**src/rtl/noc_packet_deserializer_if.sv**
```systemverilog
// Flit format and the node_port link between a router port and a terminating endpoint.
// FLIT_DATA_WIDTH sets the flit payload width; it defaults to 16 when not given on the command line.
`ifndef FLIT_DATA_WIDTH
`define FLIT_DATA_WIDTH 16
`endif

package noc_pkg;
    localparam int FLIT_W = `FLIT_DATA_WIDTH;

    typedef enum logic [1:0] {
        FT_DATA   = 2'd0,
        FT_HEADER = 2'd1,
        FT_TAIL   = 2'd2,
        FT_RSVD   = 2'd3
    } flit_type_e;

    // A HEADER flit carries its `free` field in data.
    typedef struct packed {
        flit_type_e        ftype;
        logic [FLIT_W-1:0] data;
    } flit_t;
endpackage

interface node_port;
    logic           enable;
    noc_pkg::flit_t flit;
    logic           ack;
    logic           rej;

    modport down (input enable, input flit, output ack, output rej);
    modport up   (output enable, output flit, input ack, input rej);
endinterface

```
**src/rtl/noc_packet_deserializer.sv**
```systemverilog
// Reassembles HEADER + N_FLITS data flits into full packets and queues them in a FWFT FIFO.
// Optional NOC_DESER_TAIL_CHECK_EN: enforce DATA..DATA,TAIL framing and drop malformed packets with err.
module noc_packet_deserializer
    import noc_pkg::*;
#(
    parameter int PACKET_BITS  = 16,
    parameter int PADDING_BITS = 0,
    parameter int DEPTH        = 2,
    localparam int PAD_W = (PADDING_BITS > 0) ? PADDING_BITS : 1,
    localparam int CNT_W = $clog2(DEPTH + 1)
) (
    input  logic                   clk,
    input  logic                   rst,
    input  logic                   flush,
    node_port.down                 down,
    output logic                   out_valid,
    input  logic                   out_ready,
    output logic [PAD_W-1:0]       out_padding,
    output logic [PACKET_BITS-1:0] out_packet,
    output logic [CNT_W-1:0]       count,
    output logic                   err
);
    localparam int N_FLITS = (PACKET_BITS + FLIT_W - 1) / FLIT_W;
    localparam int ASM_W   = N_FLITS * FLIT_W;
    localparam int IDX_W   = (N_FLITS > 1) ? $clog2(N_FLITS) : 1;
    localparam int PTR_W   = (DEPTH > 1) ? $clog2(DEPTH) : 1;

    typedef enum logic {S_IDLE, S_RECV} state_e;

    state_e                 state;
    logic [IDX_W-1:0]       cnt;
    logic [PAD_W-1:0]       hdr_pad;
    logic [ASM_W-1:0]       asm_q;
    logic [ASM_W-1:0]       asm_merged;
    logic [PACKET_BITS-1:0] mem_pkt [DEPTH];
    logic [PAD_W-1:0]       mem_pad [DEPTH];
    logic [PTR_W-1:0]       head, tail;
    logic [PACKET_BITS-1:0] hold_pkt;
    logic [PAD_W-1:0]       hold_pad;
    logic                   err_q;

    logic is_header, full, reject, take, accept_hdr, data_flit, last_flit, bad_flit, commit, pop;
    logic [PAD_W-1:0] pad_in;

    function automatic logic [PTR_W-1:0] ptr_inc(input logic [PTR_W-1:0] p);
        return (p == PTR_W'(DEPTH - 1)) ? '0 : p + 1'b1;
    endfunction

    // Room is judged on the registered count only, so a same-cycle pop never admits a header.
    assign is_header  = (down.flit.ftype == FT_HEADER);
    assign full       = (count == CNT_W'(DEPTH));
    assign take       = down.enable && !flush;
    assign reject     = take && (state == S_IDLE) && is_header && full;
    assign down.ack   = down.enable && !reject;
    assign down.rej   = reject;
    assign accept_hdr = take && (state == S_IDLE) && is_header && !full;
    assign data_flit  = take && (state == S_RECV) && !is_header;
    assign last_flit  = (cnt == IDX_W'(N_FLITS - 1));
    assign pad_in     = (PADDING_BITS > 0) ? PAD_W'(down.flit.data) : '0;

`ifdef NOC_DESER_TAIL_CHECK_EN
    assign bad_flit = last_flit ? (down.flit.ftype != FT_TAIL) : (down.flit.ftype == FT_TAIL);
`else
    assign bad_flit = 1'b0;
`endif

    assign commit    = data_flit && last_flit && !bad_flit;
    assign out_valid = (count != '0);
    assign pop       = out_valid && out_ready && !flush;

    always_comb begin
        // NOTE: assign the whole vector first; writing only the indexed slice would infer a latch.
        asm_merged = asm_q;
        asm_merged[cnt*FLIT_W +: FLIT_W] = down.flit.data;
    end

    assign out_packet = out_valid ? mem_pkt[head] : hold_pkt;
    assign out_padding = out_valid ? mem_pad[head] : hold_pad;
    assign err = err_q;

    always_ff @(posedge clk or posedge rst) begin
        if (rst) begin
            state    <= S_IDLE;
            cnt      <= '0;
            hdr_pad  <= '0;
            asm_q    <= '0;
            head     <= '0;
            tail     <= '0;
            count    <= '0;
            hold_pkt <= '0;
            hold_pad <= '0;
            err_q    <= 1'b0;
            // NOTE: the packet store is reset too so every slot reads 0 afterwards; flush only rewinds pointers.
            for (int i = 0; i < DEPTH; i++) begin
                mem_pkt[i] <= '0;
                mem_pad[i] <= '0;
            end
        end else begin
            // NOTE: non-blocking throughout, so every decision below sees pre-edge values.
            err_q <= 1'b0;
            if (out_valid) begin
                hold_pkt <= out_packet;
                hold_pad <= out_padding;
            end

            if (flush) begin
                state <= S_IDLE;
                cnt   <= '0;
                head  <= '0;
                tail  <= '0;
                count <= '0;
            end else begin
                case (state)
                    S_IDLE: begin
                        if (accept_hdr) begin
                            hdr_pad <= pad_in;
                            cnt     <= '0;
                            state   <= S_RECV;
                        end
                    end
                    S_RECV: begin
                        if (data_flit) begin
                            asm_q <= asm_merged;
                            if (bad_flit) begin
                                err_q <= 1'b1;
                                cnt   <= '0;
                                state <= S_IDLE;
                            end else if (last_flit) begin
                                cnt   <= '0;
                                state <= S_IDLE;
                            end else begin
                                cnt <= cnt + 1'b1;
                            end
                        end
                    end
                    default: state <= S_IDLE;
                endcase

                if (commit) begin
                    mem_pkt[tail] <= asm_merged[PACKET_BITS-1:0];
                    mem_pad[tail] <= hdr_pad;
                    tail          <= ptr_inc(tail);
                end
                if (pop) head <= ptr_inc(head);

                if (commit && !pop)      count <= count + 1'b1;
                else if (pop && !commit) count <= count - 1'b1;
            end
        end
    end
endmodule
```
**src/flat_wrapper.sv**
```systemverilog
// flat-port wrapper written by rule: the top's interface ports become plain ports
module noc_packet_deserializer_flat import noc_pkg::*;
#(
    parameter int PACKET_BITS  = 16,
    parameter int PADDING_BITS = 0,
    parameter int DEPTH        = 2,
    localparam int PAD_W = (PADDING_BITS > 0) ? PADDING_BITS : 1,
    localparam int CNT_W = $clog2(DEPTH + 1)
)
  (clk, rst, flush, out_valid, out_ready, out_padding, out_packet, count, err, down_enable, down_flit, down_ack, down_rej);
  node_port down_i ();
  input  logic clk;
  input  logic rst;
  input  logic flush;
  output logic out_valid;
  input  logic out_ready;
  output logic [PAD_W-1:0] out_padding;
  output logic [PACKET_BITS-1:0] out_packet;
  output logic [CNT_W-1:0] count;
  output logic err;
  input wire logic [$bits(down_i.enable)-1:0] down_enable;
  input wire logic [$bits(down_i.flit)-1:0] down_flit;
  output wire logic [$bits(down_i.ack)-1:0] down_ack;
  output wire logic [$bits(down_i.rej)-1:0] down_rej;
  assign down_i.enable = down_enable;
  assign down_i.flit = down_flit;
  assign down_ack = down_i.ack;
  assign down_rej = down_i.rej;
  noc_packet_deserializer #(.PACKET_BITS(PACKET_BITS), .PADDING_BITS(PADDING_BITS), .DEPTH(DEPTH)) u_core (.clk(clk), .rst(rst), .flush(flush), .down(down_i), .out_valid(out_valid), .out_ready(out_ready), .out_padding(out_padding), .out_packet(out_packet), .count(count), .err(err));
endmodule
```
**config.mk**
```make
export PLATFORM = ihp-sg13g2
export DESIGN_NAME = noc_packet_deserializer_flat
export DESIGN_NICKNAME = d
export VERILOG_FILES = /design/src/rtl/noc_packet_deserializer_if.sv /design/src/rtl/noc_packet_deserializer.sv /design/src/flat_wrapper.sv
export SDC_FILE = /design/constraint.sdc
export NUM_CORES = 1
export LEC_CHECK = 0
export BUFFER_PORTS_ARGS = -buffer_cell sg13g2_buf_4
export CAP_MARGIN = 20
export CORE_UTILIZATION = 50
export CTS_CLUSTER_DIAMETER = 40
export DETAILED_ROUTE_END_ITERATION = 10
export PLACE_DENSITY = 0.74
export SYNTH_ARGS = -nofsm -noshare
export SYNTH_HDL_FRONTEND = slang
export SYNTH_SLANG_ARGS = --single-unit
```
**constraint.sdc**
```tcl
create_clock -name clk -period 1.6 [get_ports clk]
set_input_delay 0.16 -clock clk [delete_from_list [all_inputs] [get_ports clk]]
set_output_delay 0.16 -clock clk [all_outputs]
set_load 0.05 [all_outputs]
```
Word level (Yosys, flattened, before mapping)
Cells that the tools add are included.
Widths: inputs -> output; s select.
- order comparisons: 3
- equal/unequal tests: 4
- add/subtract/negate cells: 6
- multiplexer cells: 33
- shifts and indexed selects: 2
- bitwise gates (word level): 7
- reductions and logical operators: 27
- operators by type and width (cell ; number):
    $mux 16 ; 5
    $neg 5->34 ; 1
    $shift 16x34->16 const A ; 1
    $shiftx 16x34->16 ; 1
    $bwmux 32 ; 1
    $mux 1 ; 19
    $bwmux 16 ; 1
    $demux 16 s1 ; 1
    $logic_and 1x1->1 ; 14
    $logic_not 1->1 ; 6
    $mux 2 ; 3
    $reduce_bool 2->1 ; 3
    $ge 2x2->1 const B ; 2
    $not 1->2 ; 2
    $pmux 1 s2 ; 2
    $reduce_and 2->1 ; 2
    $add 1x1->1 const B ; 3
    $ne 3x2->1 const B ; 1
    $ne 3x3->1 const B ; 1
    $not 1->1 ; 3
    $reduce_and 3->1 ; 1
    $reduce_bool 3->1 ; 1
    $add 2x1->2 const B ; 1
    $and 2x2->2 ; 1
    6 further kinds ; 6
- bits of input ports: 23
- register bits after elaboration: 73
- logic and storage cells: 94

Depth between registers and ports, before layout
Gate-level depths: netlist of run 1.
- depth in word-level cells: 10
- depth in mapped cells: 5
- depth with buffers taken out: 3

Least setup slack after synthesis of run 1
No wires, ideal clock.
- path kind: reg2out
- start: reg u_core.count[0]
- end: out out_packet[10]
- path slack: 0.299 ns
- buffers on the path: 2
- arrival: 1.141 ns
- required time: 1.440 ns
- cell stages (with the launch flop): 5
- path through: dfrbpq_1 -> nor2_1 -> buf_1 -> buf_1 -> o21ai_1
- word-level cells in the longest chain between the ends: 2
- ends and longest elaborated chain (item ; RTL line ; RTL):
    start, declared ; noc_packet_deserializer.sv:20 ; output logic [CNT_W-1:0] count,
    start signal, assigned ; noc_packet_deserializer.sv:146 ; if (commit && !pop) count <= count + 1'b1;
    start signal, assigned ; noc_packet_deserializer.sv:147 ; else if (pop && !commit) count <= count - 1'b1;
    $reduce_bool 2->1 ; noc_packet_deserializer.sv:68 ; assign out_valid = (count != '0);
    $mux 16 ; noc_packet_deserializer.sv:77 ; assign out_packet = out_valid ? mem_pkt[head] : hold_pkt;
    end, declared ; flat_wrapper.sv:18 ; output logic [PACKET_BITS-1:0] out_packet;
No other way between the ends.

Worst setup path after layout of run 1
- start: reg u_core.count[1]
- end: out out_packet[5]
Same word-level chain as after synthesis.

==> results of run 1 <==
-- worst paths after layout --
| check | startpoint | to | slack (ns) |
|---|---|---|---|
| min | down_flit[8] | u_core.mem_pkt[24]$_DFFE_PP0P_ | 0.12 |
| max | u_core.count[1]$_DFFE_PP0P_ | out_packet[5] | 0.22 |
| max in group asynchronous | rst | u_core.mem_pkt[5]$_DFFE_PP0P_ | 0.92 |
| max reg2reg | u_core.state$_DFF_PP0_ | u_core.mem_pkt[28]$_DFFE_PP0P_ | 0.37 |
| min in group asynchronous | rst | u_core.hold_pkt[8]$_DFFE_PP0P_ | 0.26 |
| min reg2reg | u_core.mem_pad[1]$_DFFE_PP0P_ | u_core.mem_pad[1]$_DFFE_PP0P_ | 0.28 |
-- power by group through the flow --
stage / logic, mW / registers (mW) / clock network [mW]
after detailed placement: 0.833 / 2.35 / 0
final: 0.827 / 2.32 / 0.488
after CTS: 0.835 / 2.32 / 0.504
after floorplan: 0.556 / 2.33 / 0
after global routing: 0.892 / 2.33 / 0.556
after global placement: 0.819 / 2.34 / 0
-- sequential cells by signal, indices dropped and copies added (netlist names) --
name and count:
u_core.count 2, u_core.head 1, u_core.hold_pad 1, u_core.hold_pkt 16, u_core.mem_pad 2, u_core.mem_pkt 32, u_core.state 1, u_core.tail 1
-- synth_stat cells --
library cell | count | area, um^2
a21oi_1 | 21 | 191
buf_1 | 12 | 87.1
nand2_1 | 17 | 123
nand3_1 | 1 | 9.07
tielo | 1 | 7.26
inv_1 | 3 | 16.3
buf_8 | 2 | 47.2
or4_1 | 1 | 14.5
mux2_1 | 20 | 363
nor4_2 | 2 | 43.5
nor2b_1 | 24 | 218
mux2_2 | 14 | 279
nand4_1 | 2 | 21.8
nor2_1 | 3 | 21.8
o21ai_1 | 36 | 327
nand2_2 | 1 | 10.9
xor2_1 | 1 | 14.5
nor4_1 | 1 | 10.9
dfrbpq_1 | 56 | 2740
nand3b_1 | 1 | 12.7
nor2b_2 | 1 | 12.7
nor3_1 | 1 | 9.07
a21o_1 | 1 | 12.7
nand2b_1 | 2 | 18.1
and2_1 | 3 | 27.2
a22oi_1 | 1 | 10.8
-- critical path: stages (launching register included) --
cell      delay, ns
dfrbpq_1       0.27
nor2_2         0.08
buf_2          0.12
buf_1          0.14
buf_1          0.12
o21ai_1        0.11
buf_4          0.15
-- cell families after synthesis --
| kind of cell | after synthesis | share of synthesized area (%) |
|---|---|---|
| XOR/XNOR | 1 | 0.312 |
| other | 1 | 0.156 |
| buffers and inverters | 17 | 3.24 |
| multiplexers | 34 | 13.8 |
| AND/OR/NAND/NOR | 60 | 11.9 |
| flip-flops | 56 | 59.0 |
| AO/OA/AOI/OAI | 59 | 11.6 |
-- stage by stage --
stage	area [um^2]	total power [mW]	cells	hold WS (ns)
after floorplan	4650	2.89	228	0.255
after global placement	5430	3.16	294	0.263
after detailed placement	5430	3.18	294	0.266
after CTS	5560	3.66	303	0.103
after global routing	5570	3.78	303	0.0827
final	5570	3.63	303	0.115
-- cell type report --
cell class              instances  area [um^2]  area share [%]
inverters                       3         16.3           0.293
repair buffers                 80          916            16.5
clock buffers                   9          131            2.35
tie cells                       1         7.26           0.130
flip-flops and latches         56         2740            49.3
multi-input cells             154         1750            31.5
-- routing by layer --
| layer | up-vias | part of all wire (%) |
|---|---|---|
| Metal2 | 814 | 55 |
| Metal3 | 13 | 44 |
| Metal4 | 0 | 1.7 |
| Metal5 | - | 0 |
| Metal1 | 989 | - |
-- cell usage in the layout (no fill, tap or decap), types with 2 or more instances in the layout --
master,netlist,final
nor4_2,2,2
nand4_1,2,2
dfrbpq_1,56,56
mux2_1,20,20
nor2b_1,24,24
inv_1,3,3
buf_4,0,54
nand2b_1,2,2
mux2_2,14,14
buf_1,12,30
o21ai_1,36,36
nor2_1,3,2
a21oi_1,21,21
nand2_1,17,17
buf_2,0,5
and2_1,3,3
==> results.toml, run 1 <==
[power_and_ir_drop]
p_sw_mw = 0.822
p_leak_nw = 256
p_seq_share_pct = 63.8
ir_drop_uv = 4890
p_sw_share_pct = 22.6
clkPwrFrac_pct = 13.4
internal_power_mw = 2.81
pwr-share-comb_pct = 22.8
p_per_area_nw_per_um2 = 653

[clocking]
cts_setup_buffers = 0
cts_root_buffer = "buf_4"
hold_buffers = 0
clock-sinks = 56
clockBufferDepth = 2
cts_made_buffers = 9
clk_latency_ns = 0.24
cts.clk_slew.worst_paths_ns = 0.05
cts_tree = "done"
postCtsResizedCells = 0
cts_max_level = 3

[floorplan]
n_tap_cell = 0
core-area_um2 = 9070
chipHeight_um = 131
start_util_pct = 51.3
ios = 46
die_w_um = 131
dieArea_um2 = 17300
rows = 25

[routing]
ant_nets = 0
wl_mm = 7.44
route.metal3.wl_mm = 3.24
wl_metal4_um = 123
drc = 0
metal2Wirelength_mm = 4.07
via_count = 1816
drt_iter0_drc = 88
first_pass_iters = 4
wl_per_cell_um = 24.5
vias_per_cell = 5.99

[global_routing]
grt.metal4_usage_pct = 0
grt_overflow = 0
track_usage_pct = 6.20
metal3_usage_pct = 9.46
grtUsagemetal2_pct = 16.2
antenna_found_initial = 0
grt_pass1_wl_mm = 11.8
grt_max_degree = 9
busiest_layer = "Metal2"
grt_pass1_vias = 1902

[sta]
relSlewSlack_pct = 87.9
hold_viol_final = 0
final.setup.tns_ns = 0
fmax_mhz = 724
slew_violations = 0
worst_slack_ns = 0.218
fin_crit_sh_pct = 86.4
finalCriticalPeriod_ns = 1.38
drv_fanout = 0
worstMarginPinSlew_ns = 0.304
setup_viol = 0
fin_worst_skew_ns = 0.00511
rsz0062_at_grt = "no"

[logic_synthesis]
syn_area_per_cell_um2 = 20.4
syn-instance-count = 228
yosysWarnings = 1
netlist-cell-type-count = 26
syn_nets = 251
netlist_area_um2 = 4650
seq_area_frac_synth_pct = 59.0
synth-seq-cells = 56

[finish]
syn2layout_area_growth_pct = 19.7
final_util_pct = 61.4
nets = 328
diodes = 0
drive_gt1_share_pct = 25.7
nFillCells = 463

[placed_design]
place.port_buffers = 44
pre_cts_ws_ns = 0.340
place_hpwl_mm = 5.78
gp_congestion = 0.477

[hold_path]
hp-class = "in -> reg"
min_path_cells = 2

[setup_path]
crit_fanout = 8
cp-end-kind = "primary output"
path_class = "reg -> out"
cp_data_required_time_ns = 1.44
reg2reg_depth = 4
critical_path_arrival_ns = 1.22
cp-start-kind = "flop"

[run_status]
status = "complete, no violations"

[job]
cap_violations = 0
Note: power is estimated with default switching activity, not from simulation.
==> run 2: changes to the inputs <==
ABC_CLOCK_PERIOD_IN_PS = 1600   (was not set)
CELL_PAD_IN_SITES_DETAIL_PLACEMENT = 1   (was not set)
CELL_PAD_IN_SITES_GLOBAL_PLACEMENT = 2   (was not set)
CORE_UTILIZATION = 40   (was 50)
CTS_BUF_LIST = sg13g2_buf_2 sg13g2_buf_4 sg13g2_buf_8   (was not set)
PLACE_DENSITY = not set   (was 0.74)
PLACE_DENSITY_LB_ADDON = 0.1   (was not set)
==> run 2 against run 1 <==
Against the previous run:
- via count down 1.7%
- final cell count down 1.7%
- critical path type unchanged
- first-iteration DRC count is the same
- maximum frequency down 4.4%
- hold slack worse by 0.041 ns
==> results.toml, run 2 (synthesis results as in run 1) <==
[run_status]
status = "complete, no violations"

[routing]
drt_iter0_drc = 88
ant_nets = 0
vias_per_cell = 5.99
wl_mm = 7.89
wl_per_cell_um = 26.5
drc = 0
via_count = 1786
first_pass_iters = 4

[finish]
top_regs = "u_core.mem_pkt x32, u_core.hold_pkt x16"
drive_gt1_share_pct = 25.8
largest_reg_flops = 32
mostFrequentLayoutCells = "56 x dfrbpq_1, 53 x buf_4, 36 x o21ai_1"
nets = 323
syn2layout_area_growth_pct = 19.0
diodes = 0
final_common_cell = "dfrbpq_1"
top_register = "u_core.mem_pkt"

[sta]
final.setup.tns_ns = 0
rsz0062_at_grt = "no"
fin_crit_sh_pct = 90.4
fmax_mhz = 692
setup_viol = 0
fin_worst_skew_ns = 0.00460
slew_violations = 0
relSlewSlack_pct = 90.5
hold_ws_ns = 0.0739
hold_viol_final = 0
drv_fanout = 0
worstMarginPinSlew_ns = 0.239
finalCriticalPeriod_ns = 1.45

[floorplan]
start_util_pct = 40.9
dieArea_um2 = 20400
n_tap_cell = 0
chipHeight_um = 143
ios = 46
core-area_um2 = 11400
rows = 28
die_w_um = 143

[hold_path]
hp-class = "in -> reg"

[setup_path]
critical_path_arrival_ns = 1.29
path_class = "reg -> out"
crit_fanout = 8
cp_data_required_time_ns = 1.44
cp-start-kind = "flop"
cp-end-kind = "primary output"

[power_and_ir_drop]
ir_drop_uv = 4540
p_leak_nw = 375
p_per_area_nw_per_um2 = 657

[clocking]
clock-sinks = 56
cts_made_buffers = 9
hold_buffers = 0
cts_tree = "done"
postCtsResizedCells = 0
clk_latency_ns = 0.24
cts_max_level = 3
cts_root_buffer = "buf_4"
cts.clk_slew.worst_paths_ns = 0.05
cts_setup_buffers = 0
clockBufferDepth = 2

[global_routing]
grt_max_degree = 9
track_usage_pct = 5.67
antenna_found_initial = 0
grt_overflow = 0
grt_pass1_vias = 2056
grt_pass1_wl_mm = 12.8

[placed_design]
place_hpwl_mm = 6.12
place.port_buffers = 44
gp_congestion = 0.486

[job]
cap_violations = 0
[run 2: cell type report]
class                      count  area, um^2
clock buffer                   9         131
fill                         739        5840
inverter                       3        16.3
multi-input combinational    154        1750
sequential                    56        2740
tie                            1        7.26
timing repair buffer          75         889
[run 2: critical path, stage by stage (launching register included)]
cell	delay (ns)
dfrbpq_1	0.24
nor2_1	0.09
buf_2	0.14
buf_1	0.17
buf_2	0.13
nand2_1	0.07
o21ai_1	0.05
buf_4	0.15
[run 2: where the power goes]
| group | internal, mW | switching, mW | total, mW |
|---|---|---|---|
| Sequential | 2.26 | 0.0647 | 2.32 |
| Combinational | 0.345 | 0.475 | 0.821 |
| Clock | 0.208 | 0.286 | 0.494 |
| Total | 2.81 | 0.826 | 3.64 |
[run 2: metal layers]
layer	GRT usage (%)	wire [um]
Metal5	0	0
Metal3	9.24	3640
Metal4	0	0
Metal2	14.0	4250
[run 2: per-stage QoR]
stage               cell area [um^2]  utilization (%)  setup WS, ns  cells  power (mW)
floorplan                       4650                -         0.251    228        2.89
global placement                5410             47.5         0.423    289        3.16
detailed placement              5410             47.5         0.412    289        3.19
global route                    5540             48.7       0.00174    298        3.79
CTS                             5540             48.7         0.129    298        3.68
finish                          5540             48.7         0.154    298        3.64
[run 2: final timing paths]
check                           slack [ns]                             end  cells past startpoint                     startpoint
worst max-delay path                  0.15                  out_packet[12]                      7    u_core.count[1]$_DFFE_PP0P_
worst min-delay path                  0.07         u_core.head$_DFFE_PP0P_                      2                          flush
worst max register to register        0.53   u_core.mem_pkt[6]$_DFFE_PP0P_                      4         u_core.state$_DFF_PP0_
worst min register to register        0.29   u_core.mem_pad[1]$_DFFE_PP0P_                      1  u_core.mem_pad[1]$_DFFE_PP0P_
max in group asynchronous             0.95  u_core.mem_pkt[14]$_DFFE_PP0P_                      4                            rst
min in group asynchronous             0.22   u_core.mem_pkt[6]$_DFFE_PP0P_                      2                            rst
==> run 3: changes to the inputs <==
CORE_MARGIN = 20   (was not set)
==> run 3 against run 2 <==
Against the previous run:
- first-iteration DRC count decreased by 45%
- flip-flop and latch count unchanged
- via count increased by 1.1%
- critical path type unchanged
- setup slack better by 0.067 ns
- wire length increased by 2.4%
- combinational power grew 2%
- design area rose by 1.1%
- final cell count rose by 1.7%
- highest routed layer is now Metal4
- sequential power is essentially flat
==> results.toml, run 3 (synthesis results as in run 1) <==
[global_routing]
track_usage_pct = 5.30
grt.metal4_usage_pct = 0
grt_max_degree = 9
antenna_found_initial = 0
grtUsagemetal2_pct = 12.3
grt_pass1_wl_mm = 12.8
busiest_layer = "Metal2"
metal3_usage_pct = 9.25
grt_pass1_vias = 2016
grt_overflow = 0

[power_and_ir_drop]
ir_drop_uv = 4610
p_per_area_nw_per_um2 = 652
p_leak_nw = 346

[setup_path]
cp-end-kind = "primary output"
critical_path_arrival_ns = 1.22
crit_fanout = 8
cp_data_required_time_ns = 1.44
cp-startpoint = "u_core.head$_DFFE_PP0P_"
r2r-start = "u_core.state$_DFF_PP0_"
reg2reg_depth = 4
r2r-end = "u_core.mem_pkt[22]$_DFFE_PP0P_"
path_class = "reg -> out"
r2r_slack_ns = 0.40
cp-start-kind = "flop"

[clocking]
clk_latency_ns = 0.23
clockBufferDepth = 2
cts.clk_slew.worst_paths_ns = 0.05
cts_made_buffers = 9
cts_tree = "done"
clock-sinks = 56
cts_setup_buffers = 0
cts_max_level = 3
hold_buffers = 0
cts_root_buffer = "buf_4"

[placed_design]
place_hpwl_mm = 6.45
dp_cells = 294
gp_congestion = 0.505
place.port_buffers = 44

[routing]
ant_nets = 0
drc = 0
wl_mm = 8.07
drt_iter0_drc = 48
via_count = 1806
vias_per_cell = 5.96
first_pass_iters = 3
wl_per_cell_um = 26.6

[job]
cap_violations = 0

[hold_path]
hp-start = "down_flit[7]"
min_path_cells = 2
hp-class = "in -> reg"
hold_end = "u_core.mem_pkt[23]$_DFFE_PP0P_"

[sta]
rsz0062_at_grt = "no"
drv_fanout = 0
fin_crit_sh_pct = 86.2
fmax_mhz = 725
setup_viol = 0
fin_worst_skew_ns = 0.00343
worstMarginPinSlew_ns = 0.404
final.setup.tns_ns = 0
hold_viol_final = 0
finalCriticalPeriod_ns = 1.38
slew_violations = 0
relSlewSlack_pct = 83.9

[floorplan]
dieArea_um2 = 21900
chipHeight_um = 148
die_w_um = 148
rows = 27
n_tap_cell = 0
core-area_um2 = 11000
ios = 46
start_util_pct = 42.4

[finish]
final_common_cell = "dfrbpq_1"
diodes = 0
top_register = "u_core.mem_pkt"
largest_reg_flops = 32
syn2layout_area_growth_pct = 20.4
layout.cells.non_filler = 303
nFillCells = 697
drive_gt1_share_pct = 27.1
nets = 328
top_regs = "u_core.mem_pkt x32, u_core.hold_pkt x16"
mostFrequentLayoutCells = "56 x dfrbpq_1, 53 x buf_4, 36 x o21ai_1"

[run_status]
status = "complete, no violations"
## run 3: cell count changes in the layout (fill, tap and decap cells not counted), sizes merged
cell,delta
buf,+5
## run 3: stage by stage
step                      instance area [um^2]  total power [mW]  hold slack (ns)  util [%]  worst slack (ns)
after floorplan                           4650              2.89            0.255         -             0.251
after global placement                    5460              3.19            0.263      49.8             0.364
after detailed placement                  5460              3.21            0.267      49.8             0.338
after CTS                                 5600              3.69            0.109      51.0            0.0656
after global routing                      5600              3.80           0.0915      51.0             0.106
final                                     5600              3.65            0.119      51.0             0.221
## run 3: worst max path at each step
stage | to | cells past startpoint
after detailed placement | out_packet[8] | 5
after global routing | out_packet[13] | 5
final | out_padding | 5
after floorplan | u_core.count[0]$_DFFE_PP0P_ | 1
after CTS | out_packet[8] | 5
after global placement | u_core.mem_pkt[18]$_DFFE_PP0P_ | 5
## run 3: layer usage
layer,vias up,wire [um],share of wire (%)
Metal5,-,0,0
Metal4,0,11,0.14
Metal2,811,3990,49
Metal1,991,-,-
Metal3,4,4070,50
## run 3: layout make-up
cell class                      count  area (um^2)  share of cell area [%]
Clock buffer                        9          131                    2.33
Sequential cell                    56         2740                    49.0
Inverter                            3         16.3                   0.292
Timing Repair Buffer               80          947                    16.9
Multi-Input combinational cell    154         1750                    31.3
Tie cell                            1         7.26                   0.130
## run 3: critical path, stage by stage, from the launching register on
cell	delay [ns]
dfrbpq_1	0.26
buf_1	0.13
buf_1	0.17
a21oi_1	0.14
o21ai_1	0.13
buf_4	0.16
## run 3: timing repair
item / CTS / global route
setup endpoints to repair: 0 / 7
hold endpoints to repair: 0 / 0
gates resized for setup: 0 / 1
## run 3: power by group
group	internal [mW]	switching, mW
Combinational	0.348	0.492
Clock	0.208	0.281
Sequential	2.26	0.0637
